This run uses the IHP SG13G2 PDK with a modified .lib file. The gates' delay, capacitance and power values were changed, so the results differ from those of the original IHP SG13G2. The other PDK files (.lef, .gds, wire RC) are unchanged.

[config.mk]
export PLATFORM = ihp-sg13g2
export DESIGN_NAME = logic_unit_arbiter
export DESIGN_NICKNAME = d
export VERILOG_FILES = /design/src/rtl/logic_unit_arbiter.sv
export SDC_FILE = /design/constraint.sdc
export NUM_CORES = 1
export LEC_CHECK = 0
export BUFFER_PORTS_ARGS = -buffer_cell sg13g2_buf_1
export CAP_MARGIN = 20
export CORE_MARGIN = 20
export CORE_UTILIZATION = 29
export CTS_CLUSTER_DIAMETER = 60
export CTS_CLUSTER_SIZE = 5
export DETAILED_ROUTE_END_ITERATION = 16
export LIB_FILES = /design/modified/sg13g2_stdcell_typ_1p20V_25C.lib
export REMOVE_ABC_BUFFERS = 1
export SKIP_LAST_GASP = 1
export SYNTH_ARGS = -nofsm -noshare
export SYNTH_HDL_FRONTEND = slang
export SYNTH_SLANG_ARGS = --single-unit
[constraint.sdc]
create_clock -name clock -period 1.1 [get_ports clock]
set_input_delay 0.22 -clock clock [delete_from_list [all_inputs] [get_ports clock]]
set_output_delay 0.22 -clock clock [all_outputs]
set_load 0.01 [all_outputs]
[src/rtl/logic_unit_arbiter.sv]
// Round-robin arbiter sharing a 2-stage registered logic unit among N_REQ requesters.
// Define ARB_FIXED_PRIO_EN to build a fixed-priority (lowest index wins) arbiter with no pointer register.
module logic_unit_arbiter #(
    parameter int unsigned N_REQ  = 4,
    parameter int unsigned DATA_W = 8,
    parameter int unsigned ID_W   = 2
) (
    input  logic                      clock,
    input  logic                      i_reset_n,
    input  logic                      i_enable,
    input  logic [N_REQ-1:0]          i_req,
    input  logic [N_REQ*DATA_W-1:0]   i_a,
    input  logic [N_REQ*DATA_W-1:0]   i_b,
    input  logic [N_REQ*2-1:0]        i_op,
    output logic [N_REQ-1:0]          o_gnt,
    output logic                      o_res_valid,
    output logic [ID_W-1:0]           o_res_id,
    output logic [DATA_W-1:0]         o_data,
    output logic                      o_busy,
    output logic [1:0]                o_state
);

    typedef enum logic [1:0] {
        ST_IDLE  = 2'b00,
        ST_RUN   = 2'b01,
        ST_DRAIN = 2'b10
    } state_e;

    state_e              state_q, state_d;
    logic                s1_valid_q, s1_valid_d;
    logic [DATA_W-1:0]   s1_or_q, s1_or_d;
    logic [DATA_W-1:0]   s1_and_q, s1_and_d;
    logic [1:0]          s1_op_q, s1_op_d;
    logic [ID_W-1:0]     s1_id_q, s1_id_d;
    logic                s2_valid_q, s2_valid_d;
    logic [DATA_W-1:0]   s2_data_q, s2_data_d;
    logic [ID_W-1:0]     s2_id_q, s2_id_d;
    logic                busy_q, busy_d;

    logic [ID_W-1:0]     rp_val;
    logic [N_REQ-1:0]    gnt_c;
    logic [ID_W-1:0]     gnt_id_c;
    logic                gnt_any_c;
    logic [ID_W-1:0]     search_idx;
    logic [DATA_W-1:0]   a_sel, b_sel, comb_res;
    logic [1:0]          op_sel;

    logic [DATA_W-1:0]   a_arr  [N_REQ];
    logic [DATA_W-1:0]   b_arr  [N_REQ];
    logic [1:0]          op_arr [N_REQ];

    for (genvar g = 0; g < N_REQ; g++) begin : g_slice
        assign a_arr[g]  = i_a[g*DATA_W +: DATA_W];
        assign b_arr[g]  = i_b[g*DATA_W +: DATA_W];
        assign op_arr[g] = i_op[g*2 +: 2];
    end

`ifdef ARB_FIXED_PRIO_EN
    assign rp_val = '0;
`else
    logic [ID_W-1:0] rp_q, rp_d;
    assign rp_val = rp_q;
`endif

    // Wrapping search from the pointer; first requesting index wins, only while running.
    always_comb begin
        gnt_c      = '0;
        gnt_id_c   = '0;
        gnt_any_c  = 1'b0;
        search_idx = '0;
        if (state_q == ST_RUN) begin
            for (int unsigned i = 0; i < N_REQ; i++) begin
                search_idx = ID_W'((32'(rp_val) + i) % N_REQ);
                if (!gnt_any_c && i_req[search_idx]) begin
                    gnt_any_c          = 1'b1;
                    gnt_id_c           = search_idx;
                    gnt_c[search_idx]  = 1'b1;
                end
            end
        end
    end

    assign a_sel  = a_arr[gnt_id_c];
    assign b_sel  = b_arr[gnt_id_c];
    assign op_sel = op_arr[gnt_id_c];

    always_comb begin
        case (s1_op_q)
            2'b00:   comb_res = s1_or_q;
            2'b01:   comb_res = s1_and_q;
            2'b10:   comb_res = s1_or_q & ~s1_and_q;
            default: comb_res = s1_or_q | s1_and_q;
        endcase
    end

    // Next-state: controller, pointer and both pipeline stages.
    always_comb begin
        state_d    = state_q;
        s1_valid_d = gnt_any_c;
        s1_or_d    = s1_or_q;
        s1_and_d   = s1_and_q;
        s1_op_d    = s1_op_q;
        s1_id_d    = s1_id_q;
        s2_valid_d = s1_valid_q;
        s2_data_d  = s2_data_q;
        s2_id_d    = s2_id_q;
        busy_d     = gnt_any_c | s1_valid_q;
`ifndef ARB_FIXED_PRIO_EN
        rp_d       = rp_q;
        if (gnt_any_c) begin
            rp_d = ID_W'((32'(gnt_id_c) + 32'd1) % N_REQ);
        end
`endif
        if (gnt_any_c) begin
            s1_or_d  = a_sel | b_sel;
            s1_and_d = a_sel & b_sel;
            s1_op_d  = op_sel;
            s1_id_d  = gnt_id_c;
        end
        if (s1_valid_q) begin
            s2_data_d = comb_res;
            s2_id_d   = s1_id_q;
        end
        case (state_q)
            ST_IDLE:  if (i_enable) state_d = ST_RUN;
            ST_RUN:   if (!i_enable) state_d = ST_DRAIN;
            ST_DRAIN: begin
                if (i_enable) begin
                    state_d = ST_RUN;
                end else if (!s1_valid_q && !s2_valid_q) begin
                    state_d = ST_IDLE;
                end
            end
            default:  state_d = ST_IDLE;
        endcase
    end

    always_ff @(posedge clock or negedge i_reset_n) begin
        if (!i_reset_n) begin
            state_q    <= ST_IDLE;
            s1_valid_q <= 1'b0;
            s1_or_q    <= '0;
            s1_and_q   <= '0;
            s1_op_q    <= '0;
            s1_id_q    <= '0;
            s2_valid_q <= 1'b0;
            s2_data_q  <= '0;
            s2_id_q    <= '0;
            busy_q     <= 1'b0;
`ifndef ARB_FIXED_PRIO_EN
            rp_q       <= '0;
`endif
        end else begin
            state_q    <= state_d;
            s1_valid_q <= s1_valid_d;
            s1_or_q    <= s1_or_d;
            s1_and_q   <= s1_and_d;
            s1_op_q    <= s1_op_d;
            s1_id_q    <= s1_id_d;
            s2_valid_q <= s2_valid_d;
            s2_data_q  <= s2_data_d;
            s2_id_q    <= s2_id_d;
            busy_q     <= busy_d;
`ifndef ARB_FIXED_PRIO_EN
            rp_q       <= rp_d;
`endif
        end
    end

    assign o_gnt       = gnt_c;
    assign o_res_valid = s2_valid_q;
    assign o_res_id    = s2_id_q;
    assign o_data      = s2_data_q;
    assign o_busy      = busy_q;
    assign o_state     = state_q;

endmodule

[ihp-sg13g2_excerpts/config.mk]
# From ihp-sg13g2/config.mk (excerpt)
# The design's config.mk overrides what is set with ?=.
export DONT_USE_CELLS += \
sg13g2_lgcp_1 \
sg13g2_sighold \
sg13g2_slgcp_1 \
sg13g2_dfrbp_2
export MIN_ROUTING_LAYER    ?= Metal2
export MAX_ROUTING_LAYER    ?= Metal5
[ihp-sg13g2_excerpts/tech.lef]
# From ihp-sg13g2/lef/sg13g2_tech.lef (excerpt)
LAYER Metal2
  TYPE ROUTING ;
  DIRECTION VERTICAL ;
  PITCH 0.48 ;
  WIDTH 0.20 ;
END Metal2
LAYER Metal3
  TYPE ROUTING ;
  DIRECTION HORIZONTAL ;
  PITCH 0.42 ;
  WIDTH 0.20 ;
END Metal3
LAYER Metal4
  TYPE ROUTING ;
  DIRECTION VERTICAL ;
  PITCH 0.48 ;
  WIDTH 0.20 ;
END Metal4
LAYER Metal5
  TYPE ROUTING ;
  DIRECTION HORIZONTAL ;
  PITCH 0.42 ;
  WIDTH 0.20 ;
END Metal5
# From ihp-sg13g2/lef/sg13g2_stdcell.lef (excerpt)
SITE CoreSite
  CLASS CORE ;
  SIZE 0.48 BY 3.78 ;
END CoreSite
[ihp-sg13g2_excerpts/setRC.tcl]
# From ihp-sg13g2/setRC.tcl (excerpt)
# Resistance in kohm and capacitance in pF, per um of wire. Final timing uses extracted values instead.
set_layer_rc -layer Metal2 -resistance 2.53519E-03 -capacitance 1.69121E-04
set_layer_rc -layer Metal3 -resistance 1.54329E-03 -capacitance 1.82832E-04
set_layer_rc -layer Metal4 -resistance 6.31424E-04 -capacitance 1.66454E-04
set_layer_rc -layer Metal5 -resistance 6.84051E-04 -capacitance 8.57431E-05
set_wire_rc -signal -resistance 2.07259E-03 -capacitance 1.73072E-04
set_wire_rc -clock -resistance 2.48603E-03 -capacitance 1.44812E-04
[ihp-sg13g2_excerpts/modified/cells.lib]
/* modified .lib: these are not the original PDK's values */
/* Excerpt of the modified library that the flow read. Cells: for some kinds of gate, the type with
   the most total area after synthesis of the first run. It also covers part of the worst setup path
   after synthesis of the first run. Some of that path's arcs have their delay table, with only the
   index points near the path's slews and loads. Further tables are examples, with their first few
   index points only. Other cells, attributes and tables are omitted. */
/* /design/modified/sg13g2_stdcell_typ_1p20V_25C.lib (modified) */
library (sg13g2_stdcell_typ_1p20V_25C) {
  delay_model : table_lookup;
  capacitive_load_unit (1,pf);
  leakage_power_unit : "1pW";
  time_unit : "1ns";
  voltage_unit : "1V";
  nom_voltage : 1.2;
  power_lut_template (POWER_7x7ds1) {
    variable_1 : input_transition_time;
    variable_2 : total_output_net_capacitance;
  }
  lu_table_template (TIMING_DELAY_7x7ds1) {
    variable_1 : input_net_transition;
    variable_2 : total_output_net_capacitance;
  }
  power_lut_template (passive_POWER_7x1ds1) {
    variable_1 : input_transition_time;
  }
  cell (sg13g2_a22oi_1) {
    area : 10.8486;
    cell_leakage_power : 245.791;
    pin (Y) {
      direction : "output";
      function : "!((A1*A2)+(B1*B2))";
      timing () {
        related_pin : "A1";
        timing_sense : negative_unate;
        timing_type : combinational;
        cell_rise (TIMING_DELAY_7x7ds1) {
          index_1 ("0.0186, 0.0966, 0.174");
          index_2 ("0.001, 0.0234, 0.039");
          values ( \
            "0.0427195, 0.146585, 0.217835", \
            "0.0648021, 0.172896, 0.244442", \
            "0.0779339, 0.194797, 0.266983" \
          );
        }
      }
    }
    pin (A1) {
      direction : "input";
      capacitance : 0.00356915;
    }
    pin (A2) {
      direction : "input";
      capacitance : 0.00356004;
    }
    pin (B1) {
      direction : "input";
      capacitance : 0.00349355;
    }
    pin (B2) {
      direction : "input";
      capacitance : 0.0034677;
    }
  }
  cell (sg13g2_and3_1) {
    area : 12.7008;
    cell_leakage_power : 391.588;
    pin (X) {
      direction : "output";
      function : "(A*B*C)";
      timing () {
        related_pin : "A";
        timing_sense : positive_unate;
        timing_type : combinational;
        cell_rise (TIMING_DELAY_7x7ds1) {
          index_1 ("0.0186, 0.0966");
          index_2 ("0.001, 0.0234");
          values ( \
            "0.104284, 0.191989", \
            "0.141172, 0.229469" \
          );
        }
      }
    }
    pin (A) {
      direction : "input";
      capacitance : 0.00316965;
    }
    pin (B) {
      direction : "input";
      capacitance : 0.00314301;
    }
    pin (C) {
      direction : "input";
      capacitance : 0.0031531;
    }
  }
  cell (sg13g2_buf_4) {
    area : 14.5152;
    pin (X) {
      direction : "output";
      function : "A";
      timing () {
        related_pin : "A";
        timing_sense : positive_unate;
        timing_type : combinational;
        cell_fall (TIMING_DELAY_7x7ds1) {
          index_1 ("0.0186, 0.0966, 0.174");
          index_2 ("0.001, 0.0936, 0.156");
          values ( \
            "0.0618202, 0.12538, 0.160438", \
            "0.0988466, 0.163404, 0.198619", \
            "0.12328, 0.189903, 0.225085" \
          );
        }
      }
    }
    pin (A) {
      direction : "input";
      capacitance : 0.00451662;
    }
  }
  cell (sg13g2_buf_8) {
    area : 23.5872;
    cell_leakage_power : 1690.16;
    pin (X) {
      direction : "output";
      function : "A";
    }
    pin (A) {
      direction : "input";
      capacitance : 0.0104503;
    }
  }
  cell (sg13g2_dfrbpq_1) {
    area : 48.9888;
    cell_leakage_power : 1021.03;
    pin (Q) {
      direction : "output";
      function : "IQ";
      timing () {
        related_pin : "CLK";
        timing_sense : non_unate;
        timing_type : rising_edge;
        cell_fall (TIMING_DELAY_7x7ds1) {
          index_1 ("0.0186, 0.0966");
          index_2 ("0.001, 0.0234");
          values ( \
            "0.161999, 0.219574", \
            "0.201489, 0.259196" \
          );
        }
      }
    }
    pin (CLK) {
      direction : "input";
      capacitance : 0.00324053;
      internal_power () {
        rise_power (passive_POWER_7x1ds1) {
          index_1 ("0.0186, 0.0966");
          values ( \
            "0.0082851, 0.00799537" \
          );
        }
      }
    }
    pin (D) {
      direction : "input";
      capacitance : 0.00166096;
    }
    pin (RESET_B) {
      direction : "input";
      capacitance : 0.00595139;
    }
    ff (IQ,IQN) {
      clear : "RESET_B'";
      clocked_on : "CLK";
      next_state : "D";
    }
  }
  cell (sg13g2_inv_1) {
    area : 5.4432;
    cell_leakage_power : 129.787;
    pin (Y) {
      direction : "output";
      function : "!(A)";
      timing () {
        related_pin : "A";
        timing_sense : negative_unate;
        timing_type : combinational;
        cell_rise (TIMING_DELAY_7x7ds1) {
          index_1 ("0.0186, 0.0966");
          index_2 ("0.001, 0.0234, 0.039");
          values ( \
            "0.0172743, 0.0713134, 0.107635", \
            "0.0334601, 0.106998, 0.144767" \
          );
        }
      }
    }
    pin (A) {
      direction : "input";
      capacitance : 0.00326889;
    }
  }
  cell (sg13g2_mux2_1) {
    area : 18.144;
    cell_leakage_power : 335.021;
    pin (X) {
      direction : "output";
      function : "(!S*A0)+(S*A1)";
      timing () {
        related_pin : "A0";
        timing_sense : positive_unate;
        timing_type : combinational;
        cell_rise (TIMING_DELAY_7x7ds1) {
          index_1 ("0.0186, 0.0966, 0.174");
          index_2 ("0.001, 0.0234, 0.039");
          values ( \
            "0.0917597, 0.173782, 0.225339", \
            "0.133007, 0.215416, 0.267085", \
            "0.161076, 0.244522, 0.296357" \
          );
        }
      }
      internal_power () {
        related_pin : "S";
        rise_power (POWER_7x7ds1) {
          index_1 ("0.0186, 0.0966, 0.174");
          index_2 ("0.001, 0.0234");
          values ( \
            "0.008986, 0.0093628", \
            "0.00889558, 0.00925326", \
            "0.00886469, 0.00915228" \
          );
        }
      }
    }
    pin (A0) {
      direction : "input";
      capacitance : 0.00347569;
    }
    pin (A1) {
      direction : "input";
      capacitance : 0.00360576;
    }
    pin (S) {
      direction : "input";
      capacitance : 0.00631289;
    }
  }
  cell (sg13g2_nand2_1) {
    area : 7.2576;
    cell_leakage_power : 126.743;
    pin (Y) {
      direction : "output";
      function : "!(A*B)";
    }
    pin (A) {
      direction : "input";
      capacitance : 0.00305909;
    }
    pin (B) {
      direction : "input";
      capacitance : 0.00315681;
    }
  }
  cell (sg13g2_nand4_1) {
    area : 10.8864;
    pin (Y) {
      direction : "output";
      function : "!(A*B*C*D)";
      timing () {
        related_pin : "A";
        timing_sense : negative_unate;
        timing_type : combinational;
        cell_rise (TIMING_DELAY_7x7ds1) {
          index_1 ("0.0186, 0.0966");
          index_2 ("0.001, 0.0234");
          values ( \
            "0.0226212, 0.0753245", \
            "0.043596, 0.111218" \
          );
        }
      }
    }
    pin (A) {
      direction : "input";
      capacitance : 0.00304329;
    }
    pin (B) {
      direction : "input";
      capacitance : 0.00319096;
    }
    pin (C) {
      direction : "input";
      capacitance : 0.00321081;
    }
    pin (D) {
      direction : "input";
      capacitance : 0.0031793;
    }
  }
  cell (sg13g2_nor2_1) {
    area : 7.2576;
    cell_leakage_power : 140.141;
    pin (Y) {
      direction : "output";
      function : "!(A+B)";
      timing () {
        related_pin : "A";
        timing_sense : negative_unate;
        timing_type : combinational;
        cell_rise (TIMING_DELAY_7x7ds1) {
          index_1 ("0.0186, 0.0966, 0.174");
          index_2 ("0.001, 0.0234");
          values ( \
            "0.0285246, 0.117584", \
            "0.0446152, 0.138747", \
            "0.0533582, 0.157213" \
          );
        }
      }
    }
    pin (A) {
      direction : "input";
      capacitance : 0.00285824;
    }
    pin (B) {
      direction : "input";
      capacitance : 0.00274392;
    }
  }
  cell (sg13g2_o21ai_1) {
    area : 9.072;
    cell_leakage_power : 349.526;
    pin (Y) {
      direction : "output";
      function : "!((A1+A2)*B1)";
      timing () {
        related_pin : "A1";
        timing_sense : negative_unate;
        timing_type : combinational;
        cell_fall (TIMING_DELAY_7x7ds1) {
          index_1 ("0.0186, 0.0966");
          index_2 ("0.001, 0.0234");
          values ( \
            "0.0398547, 0.12159", \
            "0.0629625, 0.151837" \
          );
        }
      }
      internal_power () {
        related_pin : "B1";
        rise_power (POWER_7x7ds1) {
          index_1 ("0.0186, 0.0966");
          index_2 ("0.001, 0.0234, 0.039");
          values ( \
            "0.00207137, 0.00269951, 0.00269018", \
            "0.00188378, 0.00241082, 0.00245849" \
          );
        }
      }
    }
    pin (A1) {
      direction : "input";
      capacitance : 0.00424815;
    }
    pin (A2) {
      direction : "input";
      capacitance : 0.00420916;
    }
    pin (B1) {
      direction : "input";
      capacitance : 0.00404413;
    }
  }
  cell (sg13g2_or3_1) {
    area : 12.7008;
    cell_leakage_power : 196.296;
    pin (X) {
      direction : "output";
      function : "(A+B+C)";
      timing () {
        related_pin : "B";
        timing_sense : positive_unate;
        timing_type : combinational;
        cell_fall (TIMING_DELAY_7x7ds1) {
          index_1 ("0.0186, 0.0966, 0.174");
          index_2 ("0.001, 0.0234");
          values ( \
            "0.140918, 0.223403", \
            "0.171899, 0.25468", \
            "0.194886, 0.279407" \
          );
        }
      }
    }
    pin (A) {
      direction : "input";
      capacitance : 0.00321685;
    }
    pin (B) {
      direction : "input";
      capacitance : 0.00313426;
    }
    pin (C) {
      direction : "input";
      capacitance : 0.00297982;
    }
  }
}
# results with the modified .lib
Word-level counts from Yosys, hierarchy flattened
Index checks and enable logic that the tools add are counted.
{"block": "word_totals", "input_bits": 79, "elab_cells": 109, "out_inout_bits": 18, "ff_bits": 37}
{"block": "classes", "n_lt_le_gt_ge": 9, "n_addsub": 4, "mux": 52, "bitwise": 10, "reduce_logical": 16, "n_eq_ne": 7}
{"operator": "$bmux W8 S2", "n": 2}
{"operator": "$mux W4", "n": 8}
{"operator": "$mux W8", "n": 4}
{"operator": "$pmux W8 S3", "n": 1}
{"operator": "$mux W2", "n": 11}
{"operator": "$and A8 B8 Y8", "n": 2}
{"operator": "$mux W1", "n": 16}
{"operator": "$or A8 B8 Y8", "n": 2}
{"operator": "$lt A2 B3 Y1 const B", "n": 4}
{"operator": "$or A4 B4 Y4", "n": 3}
{"operator": "$bmux W1 S2", "n": 4}
{"operator": "$demux W1 S2", "n": 4}
{"operator": "$ge A2 B1 Y1 const B", "n": 4}
{"operator": "$logic_and A1 B1 Y1", "n": 8}
{"operator": "$not A8 Y8", "n": 1}
{"operator": "$pmux W2 S3", "n": 1}
{"operator": "$logic_not A1 Y1", "n": 5}
{"operator": "$add A2 B1 Y2 const B", "n": 2}
{"operator": "$add A2 B2 Y2 const B", "n": 2}
{"operator": "$bmux W2 S2", "n": 1}
{"operator": "$eq A2 B1 Y1 const B", "n": 2}
{"operator": "$eq A2 B2 Y1 const B", "n": 2}
{"operator": "$logic_not A2 Y1", "n": 2}
{"operator": "$ne A2 B2 Y1 const B", "n": 2}
{"operator": "other kinds (5)", "n": 5}

Depth between registers and ports, before layout
Gate-level depths: netlist of the first run.
{"block": "depth", "ltp_word": 21, "mapped_depth": 9, "ltp_nobuf": 6}

Worst setup path before layout of the first run
Ideal clock, no wire load.
{"block": "synth_timing", "kind": "register -> register", "start": "register state_q[1], in the netlist o_state[1]", "end": "register s1_and_q[0]", "setup_time_ns": 0.127, "arrival_ns": 0.961, "setup_slack_ns": 0.012, "period_less_slack_ns": 1.088, "path_stages_with_launch": 7, "t_required_ns": 0.973, "n_path_buf": 1, "path_cell_list": "dfrbpq_1 nand2b_2 or4_2 buf_4 or3_1 nand4_1 o21ai_1"}
{"block": "synth_via", "elab_chain_cells": 7, "word_cells_on_any_way": 11, "classes_between": "eq/ne (1); mux (8); bitwise (2)"}
{"element": "from (decl)", "line_no": "29", "text": "state_e state_q, state_d;"}
{"element": "from (signal assigned)", "line_no": "154", "text": "state_q <= state_d;"}
{"element": "$eq A2 B1 Y1 *", "line_no": "71", "text": "if (state_q == ST_RUN) begin"}
{"element": "$mux W2", "line_no": "71"}
{"element": "$not A2 Y3 (implied by the code)", "line_no": "83, 84"}
{"element": "$bmux W8 S2, on equally long branches", "line_no": "83, 84"}
{"element": "$mux W8, on equally long branches (2 in a row)", "line_no": "83, 84"}
{"element": "$and A8 B8 Y8", "line_no": "116", "text": "s1_and_d = a_sel & b_sel;"}
{"element": "to (signal assigned)", "line_no": "157", "text": "s1_and_q <= s1_and_d;"}
{"element": "to (decl)", "line_no": "32", "text": "logic [DATA_W-1:0] s1_and_q, s1_and_d;"}
Every way passes the cells marked *; elsewhere a longest branch is shown, timed or not. The select of a mux whose other input is x is not followed.
A chain may end at the register's enable or synchronous reset.

Worst setup path after layout of the first run
{"block": "layout_timing", "start": "register rp_q[1]", "end": "output o_gnt[2]"}
{"block": "layout_via", "elab_chain_cells": 16, "word_cells_on_any_way": 54, "classes_between": "add/sub (3); order compare (8); mux (30); bitwise (3); reduce/logical (10)"}
{"element": "from (decl)", "line_no": "61", "text": "logic [ID_W-1:0] rp_q, rp_d;"}
{"element": "from (signal assigned)", "line_no": "165", "text": "rp_q <= rp_d;"}
{"element": "branches (longest 14 deep; another with $lt A2 B3 Y1)"}
{"element": "$mux W4 *", "line_no": "74", "text": "if (!gnt_any_c && i_req[search_idx]) begin"}
{"element": "$mux W4 *", "line_no": "71"}
{"element": "to (decl)", "line_no": "15", "text": "output logic [N_REQ-1:0] o_gnt,"}
Every way passes the cells marked *. The select of a mux whose other input is x is not followed.

Use of the excerpt's cells after synthesis of the first run
{"cell": "dfrbpq_1", "n": 37, "total_area_um2": 1812.6}
{"cell": "mux2_1", "n": 24, "total_area_um2": 435.5}
{"cell": "o21ai_1", "n": 36, "total_area_um2": 326.6}
{"cell": "nand2_1", "n": 31, "total_area_um2": 225.0}
{"cell": "inv_1", "n": 39, "total_area_um2": 212.3}
{"cell": "a22oi_1", "n": 19, "total_area_um2": 206.1}
{"cell": "nor2_1", "n": 12, "total_area_um2": 87.1}
{"cell": "buf_8", "n": 3, "total_area_um2": 70.8}
{"cell": "nand4_1", "n": 6, "total_area_um2": 65.3}
{"cell": "buf_4", "n": 3, "total_area_um2": 43.5}
{"cell": "or3_1", "n": 2, "total_area_um2": 25.4}
{"cell": "and3_1", "n": 1, "total_area_um2": 12.7}
{"cell": "types not in the excerpt (22)", "n": 90, "total_area_um2": 1003.4}
{"cell": "all cells", "n": 303, "total_area_um2": 4526.2}

Cell delays on the worst setup path before layout of the first run
Ideal clock, no wire load.
{"block": "synth_launch", "kind": "register -> register", "launch_clk_at_ns": 0.0000}
{"cell": "dfrbpq_1", "arc": "CLK to Q", "edges": "rise to fall", "in_slew_ns": 0.0000, "fanout": 5, "load_pF": 0.0205, "arc_delay_ns": 0.2028}
{"cell": "nand2b_2", "arc": "A_N to Y", "edges": "fall to fall", "in_slew_ns": 0.0740, "fanout": 4, "load_pF": 0.0159, "arc_delay_ns": 0.1205}
{"cell": "or4_2", "arc": "A to X", "edges": "fall to fall", "in_slew_ns": 0.0611, "fanout": 1, "load_pF": 0.0043, "arc_delay_ns": 0.2790}
{"cell": "buf_4", "arc": "A to X", "edges": "fall to fall", "in_slew_ns": 0.0596, "fanout": 9, "load_pF": 0.0357, "arc_delay_ns": 0.1053}
{"cell": "or3_1", "arc": "B to X", "edges": "fall to fall", "in_slew_ns": 0.0423, "fanout": 1, "load_pF": 0.0030, "arc_delay_ns": 0.1577}
{"cell": "nand4_1", "arc": "A to Y", "edges": "fall to rise", "in_slew_ns": 0.0378, "fanout": 2, "load_pF": 0.0075, "arc_delay_ns": 0.0440}
{"cell": "o21ai_1", "arc": "A1 to Y", "edges": "rise to fall", "in_slew_ns": 0.0505, "fanout": 1, "load_pF": 0.0017, "arc_delay_ns": 0.0519}
{"block": "synth_capture", "arrival_ns": 0.9612, "t_required_ns": 0.9729, "setup_slack_ns": 0.0117}

# results with the modified .lib
==> results of run 1 <==
cells by family after synthesis:
family	after synthesis	synth area share
compound gates	92	0.210
buf+inv	54	0.0966
flops	37	0.400
mux	26	0.105
simple gates	94	0.188
per-stage QoR:
step | instance area (um^2) | total power, mW | TNS, ps | setup slack [ps]
6_report | 6260 | 4.74 | -2710 | -160
2_1_floorplan | 4310 | 2.90 | -8180 | -383
5_1_grt | 6260 | 5.00 | -4620 | -229
3_5_place_dp | 5720 | 3.75 | -4360 | -225
4_1_cts | 6130 | 4.66 | -2280 | -130
3_3_place_gp | 5720 | 3.70 | -3700 | -193
cell usage in the layout, fill, tap and decap left out, types with 11 or more instances in the layout:
cell      instances
a21oi_1          18
a221oi_1         11
buf_8            22
buf_2            25
nand2b_1         14
a22oi_1          19
o21ai_1          36
inv_1            42
buf_4            12
dfrbpq_1         35
buf_1           134
nor2_1           12
mux2_1           23
nand2_1          29
path summary, 6_finish.rpt:
kind | startpoint | endpoint | slack [ps]
hold reg to reg | s1_and_q[4] | s1_and_q[4] | 300
setup / recovery | rp_q[1] | o_gnt[2] | -160
setup reg to reg | rp_q[1] | s1_or_q[3] | -140
min in group asynchronous | i_reset_n | s1_and_q[0] | 350
max in group asynchronous | i_reset_n | s1_and_q[2] | 430
hold / removal | i_enable | o_state[1] | 110
final cells by class:
class	instances	share of cell area
clock buffer	9	0.0209
multi-input combinational	212	0.369
inverter	40	0.0351
clock inverter	3	0.00261
sequential	37	0.290
timing repair buffer	184	0.282
power breakdown:
group	switching (mW)	internal, mW
combinational	0.964	1.05
clock	0.346	0.382
sequential	0.192	1.80
routing by layer:
| metal | track usage | vias up | wire (um) |
|---|---|---|---|
| Metal1 | - | 1461 | - |
| Metal2 | 0.159 | 1227 | 6870 |
| Metal3 | 0.0965 | 66 | 5450 |
| Metal4 | 0 | 3 | 397 |
| Metal5 | 0 | - | 38 |
flip-flops by register name, indices dropped and copies added, names as in the netlist:
register	cells
o_state	2
o_data	8
s1_valid_q	1
s1_id_q	2
s1_op_q	2
o_busy	1
s1_or_q	8
rp_q	2
o_res_id	2
s1_and_q	8
o_res_valid	1
cell usage after synthesis, types with 3 or more instances:
library cell	count	area (um^2)
dfrbpq_1	37	1810
nor2_1	12	87.1
buf_2	4	36.3
o21ai_1	36	327
buf_8	3	70.8
inv_1	39	212
nand2_1	31	225
nand2b_1	14	127
a221oi_1	11	160
a21oi_2	3	43.5
nand4_1	6	65.3
buf_1	3	21.8
a21oi_1	21	191
nor2b_1	5	45.4
buf_4	3	43.5
mux2_1	24	435
a22oi_1	19	206
nand3_1	8	72.6
timing repair:
| action | in CTS | in global routing |
|---|---|---|
| resized for setup | 28 | 18 |
| pin swaps | 20 | 16 |
| setup endpoints to repair | 24 | 25 |
| setup buffers | 12 | 8 |
==> flow_summary.toml, run 1 <==
[critical_path]
crit_path_max_incr_delay_ps = 250
crit_chain = "buf_8, nor2b_2, o21ai_1, buf_1, a21oi_2, buf_8, buf_8"
worst-r2r-cell-count = 8
worst_setup_path_start_kind = "register"
critPathKind = "register to output pin"
cp_num_buf_inv = 4
cp.depth = 7
arrival_ps = 1040
cpMaxStageDelayCell = "dfrbpq_2"
crit_path_end_kind = "output pin"
cp_common_cell = "buf_8"
crit_fanout = 7
required_ps = 880
cpLargestDelayFamily = "buffers and inverters"

[clocking]
clock-root-buffer = "buf_4"
cts.hold.buffers_added = 0
clock_sinks = 37
cts_tree = "built"
numCtsBuffers = 9
path_clk_slew_ps = 40
clk_path_buf_depth = 2
clk_latency_ps = 230
htreeDepth = 3

[sta]
hold_ws_ps = 110
slew_viol_final = 0
clock.fmax_ghz = 0.794
fin_crit_sh = 1.15
slew_headroom = 0.899
drv_fanout = 0
final-hold-violation-count = 0
fin_crit_ps = 1260
tightestPinTransition_ps = 254
rsz0062_at_grt = "true"
clock_skew_ps = 3.37
setup_viol = 24
setup_ws_ps = -160

[die]
nWellTaps = 0
die_w_um = 165
die_y_um = 165
ios = 97
coreArea_um2 = 15000
rows = 32
start_util = 0.301
die-area_um2 = 27200

[global_routing]
grt_max_degree = 9
globalRouteOverflowTotal = 0
grt_usage = 0.0620
grt_pass1_wl_mm = 18.6
grt_pass1_vias = 2805
grt_antenna_before_repair = 0

[cells_and_area]
stdcell_count = 485
multi_input_area_um2 = 2310
fillers = 973
drive_gt1_frac = 0.175
seq_area_um2 = 1820
fin_util = 0.416
area_growth_pct = 38.2
nets = 563
num_antenna_cells = 0

[detailed_routing]
vias_per_cell = 5.68
vias = 2757
dr.pass1.iters = 4
drt_wl_total_mm = 12.8
wl_per_cell_um = 26.3
ant_nets = 0
drcViolationCount = 0
drtIter0Drc = 124

[placement]
dpl.hpwl_mm = 10.5
io_buffers = 96
place.gp.congestion = 0.568
numPlacedInstances = 455

[yosys]
syn_inst = 303
ys_types = 34
synthesis.area_um2 = 4530
yosys_warnings = 1
synthFlopType = "dfrbpq_1"
seq_area_frac_synth = 0.400
synth.avg_cell_area_um2 = 14.9
ys_seq_elements = 37

[power]
ir_worst_vdd_mv = 9.89
leakage_nw = 1450
powerDensity_nw_per_um2 = 758

[run]
cap_violations = 0

[min_path]
worstHoldPathType = "input port to register"
whs_path_depth = 2

[run_status]
status = "finished, violations left"
violations = "setup timing"
No activity file was read; power rests on OpenSTA's default activity.
==> inputs of run 2 (changes only) <==
--- a/config.mk
+++ b/config.mk
@@ -13,6 +13,7 @@
 export CTS_CLUSTER_SIZE = 5
 export DETAILED_ROUTE_END_ITERATION = 16
 export LIB_FILES = /design/modified/sg13g2_stdcell_typ_1p20V_25C.lib
+export RECOVER_POWER = 25
 export REMOVE_ABC_BUFFERS = 1
 export SKIP_LAST_GASP = 1
 export SYNTH_ARGS = -nofsm -noshare
# results with the modified .lib
==> run 2 against run 1 <==
Compared with the run above: wire length is essentially flat; die area unchanged; critical endpoint unchanged; utilization fell by 0.33 points; non-clock buffer count unchanged; the flow still finishes with violations (setup timing); clock power is essentially flat; fmax is essentially flat.
==> flow_summary.toml, run 2 (synthesized netlist as in run 1, its figures left out) <==
[detailed_routing]
vias = 2759
drt-metal2-wl_mm = 6.93
routed.top_layer = "Metal4"
drcViolationCount = 0
ant_nets = 0
drt_wl_total_mm = 12.8
wl_metal4_um = 409
dr_wl_metal3_mm = 5.43
drtIter0Drc = 132
wl_per_cell_um = 26.3
vias_per_cell = 5.69
dr.pass1.iters = 4

[global_routing]
grt_usage = 0.0620
grt_pass1_wl_mm = 18.6
globalRouteOverflowTotal = 0
grt_pass1_vias = 2805
grt_max_degree = 9
grt_antenna_before_repair = 0

[clocking]
clock_sinks = 37
cts.hold.buffers_added = 0
clock-root-buffer = "buf_4"
numCtsBuffers = 9
clk_latency_ps = 230
path_clk_slew_ps = 40
htreeDepth = 3
clk_path_buf_depth = 2
cts_tree = "built"

[power]
powerDensity_nw_per_um2 = 762
internal_power_mw = 3.22
switchingPower_mw = 1.50
pwr-share-comb = 0.424
sequentialPowerShare = 0.421
leakage_nw = 1460
p_clk_frac = 0.155
ir_worst_vdd_mv = 9.89
p_sw_frac = 0.318

[critical_path]
crit_chain = "buf_8, nor2b_2, o21ai_1, buf_1, a21oi_2, buf_8, buf_8"
critPathKind = "register to output pin"
crit_path_max_incr_delay_ps = 250
cpMaxStageDelayCell = "dfrbpq_2"
crit_fanout = 7
required_ps = 880
crit_start = "rp_q[1]"
worst_setup_path_start_kind = "register"
arrival_ps = 1040
reg2reg_from = "rp_q[1]"
crit_path_end_kind = "output pin"
cp_common_cell = "buf_8"

[placement]
place_ws_ps = -225
place.gp.congestion = 0.568
dpl.hpwl_mm = 10.5
io_buffers = 96

[cells_and_area]
fin_util = 0.413
most-common-layout-cells = "buf_1 (137), inv_1 (42), o21ai_1 (36)"
fillers = 977
seq_area_um2 = 1820
multi_input_area_um2 = 2310
area_growth_pct = 37.1
drive_gt1_frac = 0.169
nets = 563
num_antenna_cells = 0
final_common_cell = "buf_1"

[sta]
fin_crit_ps = 1260
slew_viol_final = 0
rsz0062_at_grt = "true"
final-hold-violation-count = 0
tightestPinTransition_ps = 254
setup_ws_ps = -161
drv_fanout = 0
slew_headroom = 0.899
fin_crit_sh = 1.15
clock.fmax_ghz = 0.793
clock_skew_ps = 3.01
setup_viol = 24

[die]
nWellTaps = 0
die_w_um = 165
rows = 32
die_y_um = 165
coreArea_um2 = 15000
start_util = 0.301
ios = 97
die-area_um2 = 27200

[run_status]
violations = "setup timing"
status = "finished, violations left"

[min_path]
min_from = "i_enable"
worstHoldPathType = "input port to register"

[run]
cap_violations = 0
run 2: stage by stage:
stage / hold slack, ps / instances / setup TNS [ps] / power [mW] / cell area [um^2]
final: 111 / 485 / -2750 / 4.73 / 6210
after global placement: 288 / 455 / -3700 / 3.70 / 5720
after floorplan: 271 / 289 / -8180 / 2.90 / 4310
after global routing: 103 / 485 / -4620 / 4.99 / 6210
after detailed placement: 290 / 455 / -4360 / 3.75 / 5720
after CTS: 105 / 479 / -2280 / 4.66 / 6130
run 2: final cells by class:
class,count,area share
repair buffers,184,0.276
inverters,40,0.0354
multi-input cells,212,0.372
flip-flops and latches,37,0.293
clock inverters,3,0.00263
clock buffers,9,0.0210
run 2: timing repair:
item	CTS	global route
gates cloned	0	0
setup buffers	12	8
resized for setup	28	18
pin swaps	20	16
setup endpoints to repair	24	25
run 2: power by group through the flow:
stage          Clock [mW]  Sequential (mW)  Combinational [mW]
2_1_floorplan           0             2.04               0.860
3_3_place_gp            0             2.00                1.71
3_5_place_dp            0             2.01                1.74
4_1_cts             0.747             2.00                1.92
5_1_grt             0.796             2.02                2.17
6_report            0.733             1.99                2.01
run 2: worst max-delay path, delay by kind of cell, from the launching register on:
kind	cells	cell delay, ps
buffers and inverters	4	370
DFF	1	250
AOI/OAI and AO/OA	2	160
and+or+nand+nor	1	20
run 2: per-layer routing:
layer	up-vias	global-route usage
Metal5	-	0
Metal3	68	0.0965
Metal2	1232	0.159
Metal4	0	0
Metal1	1459	-
run 2: path summary, 6_finish.rpt:
check                                   end  slack [ps]  cells after the start
worst min register to register  s1_and_q[4]         300                      2
min in group asynchronous       s1_and_q[0]         320                      1
worst max register to register   s1_or_q[3]        -140                      8
max in group asynchronous           rp_q[0]         280                      3
worst min-delay path             o_state[1]         110                      2
worst max-delay path               o_gnt[2]        -160                      7
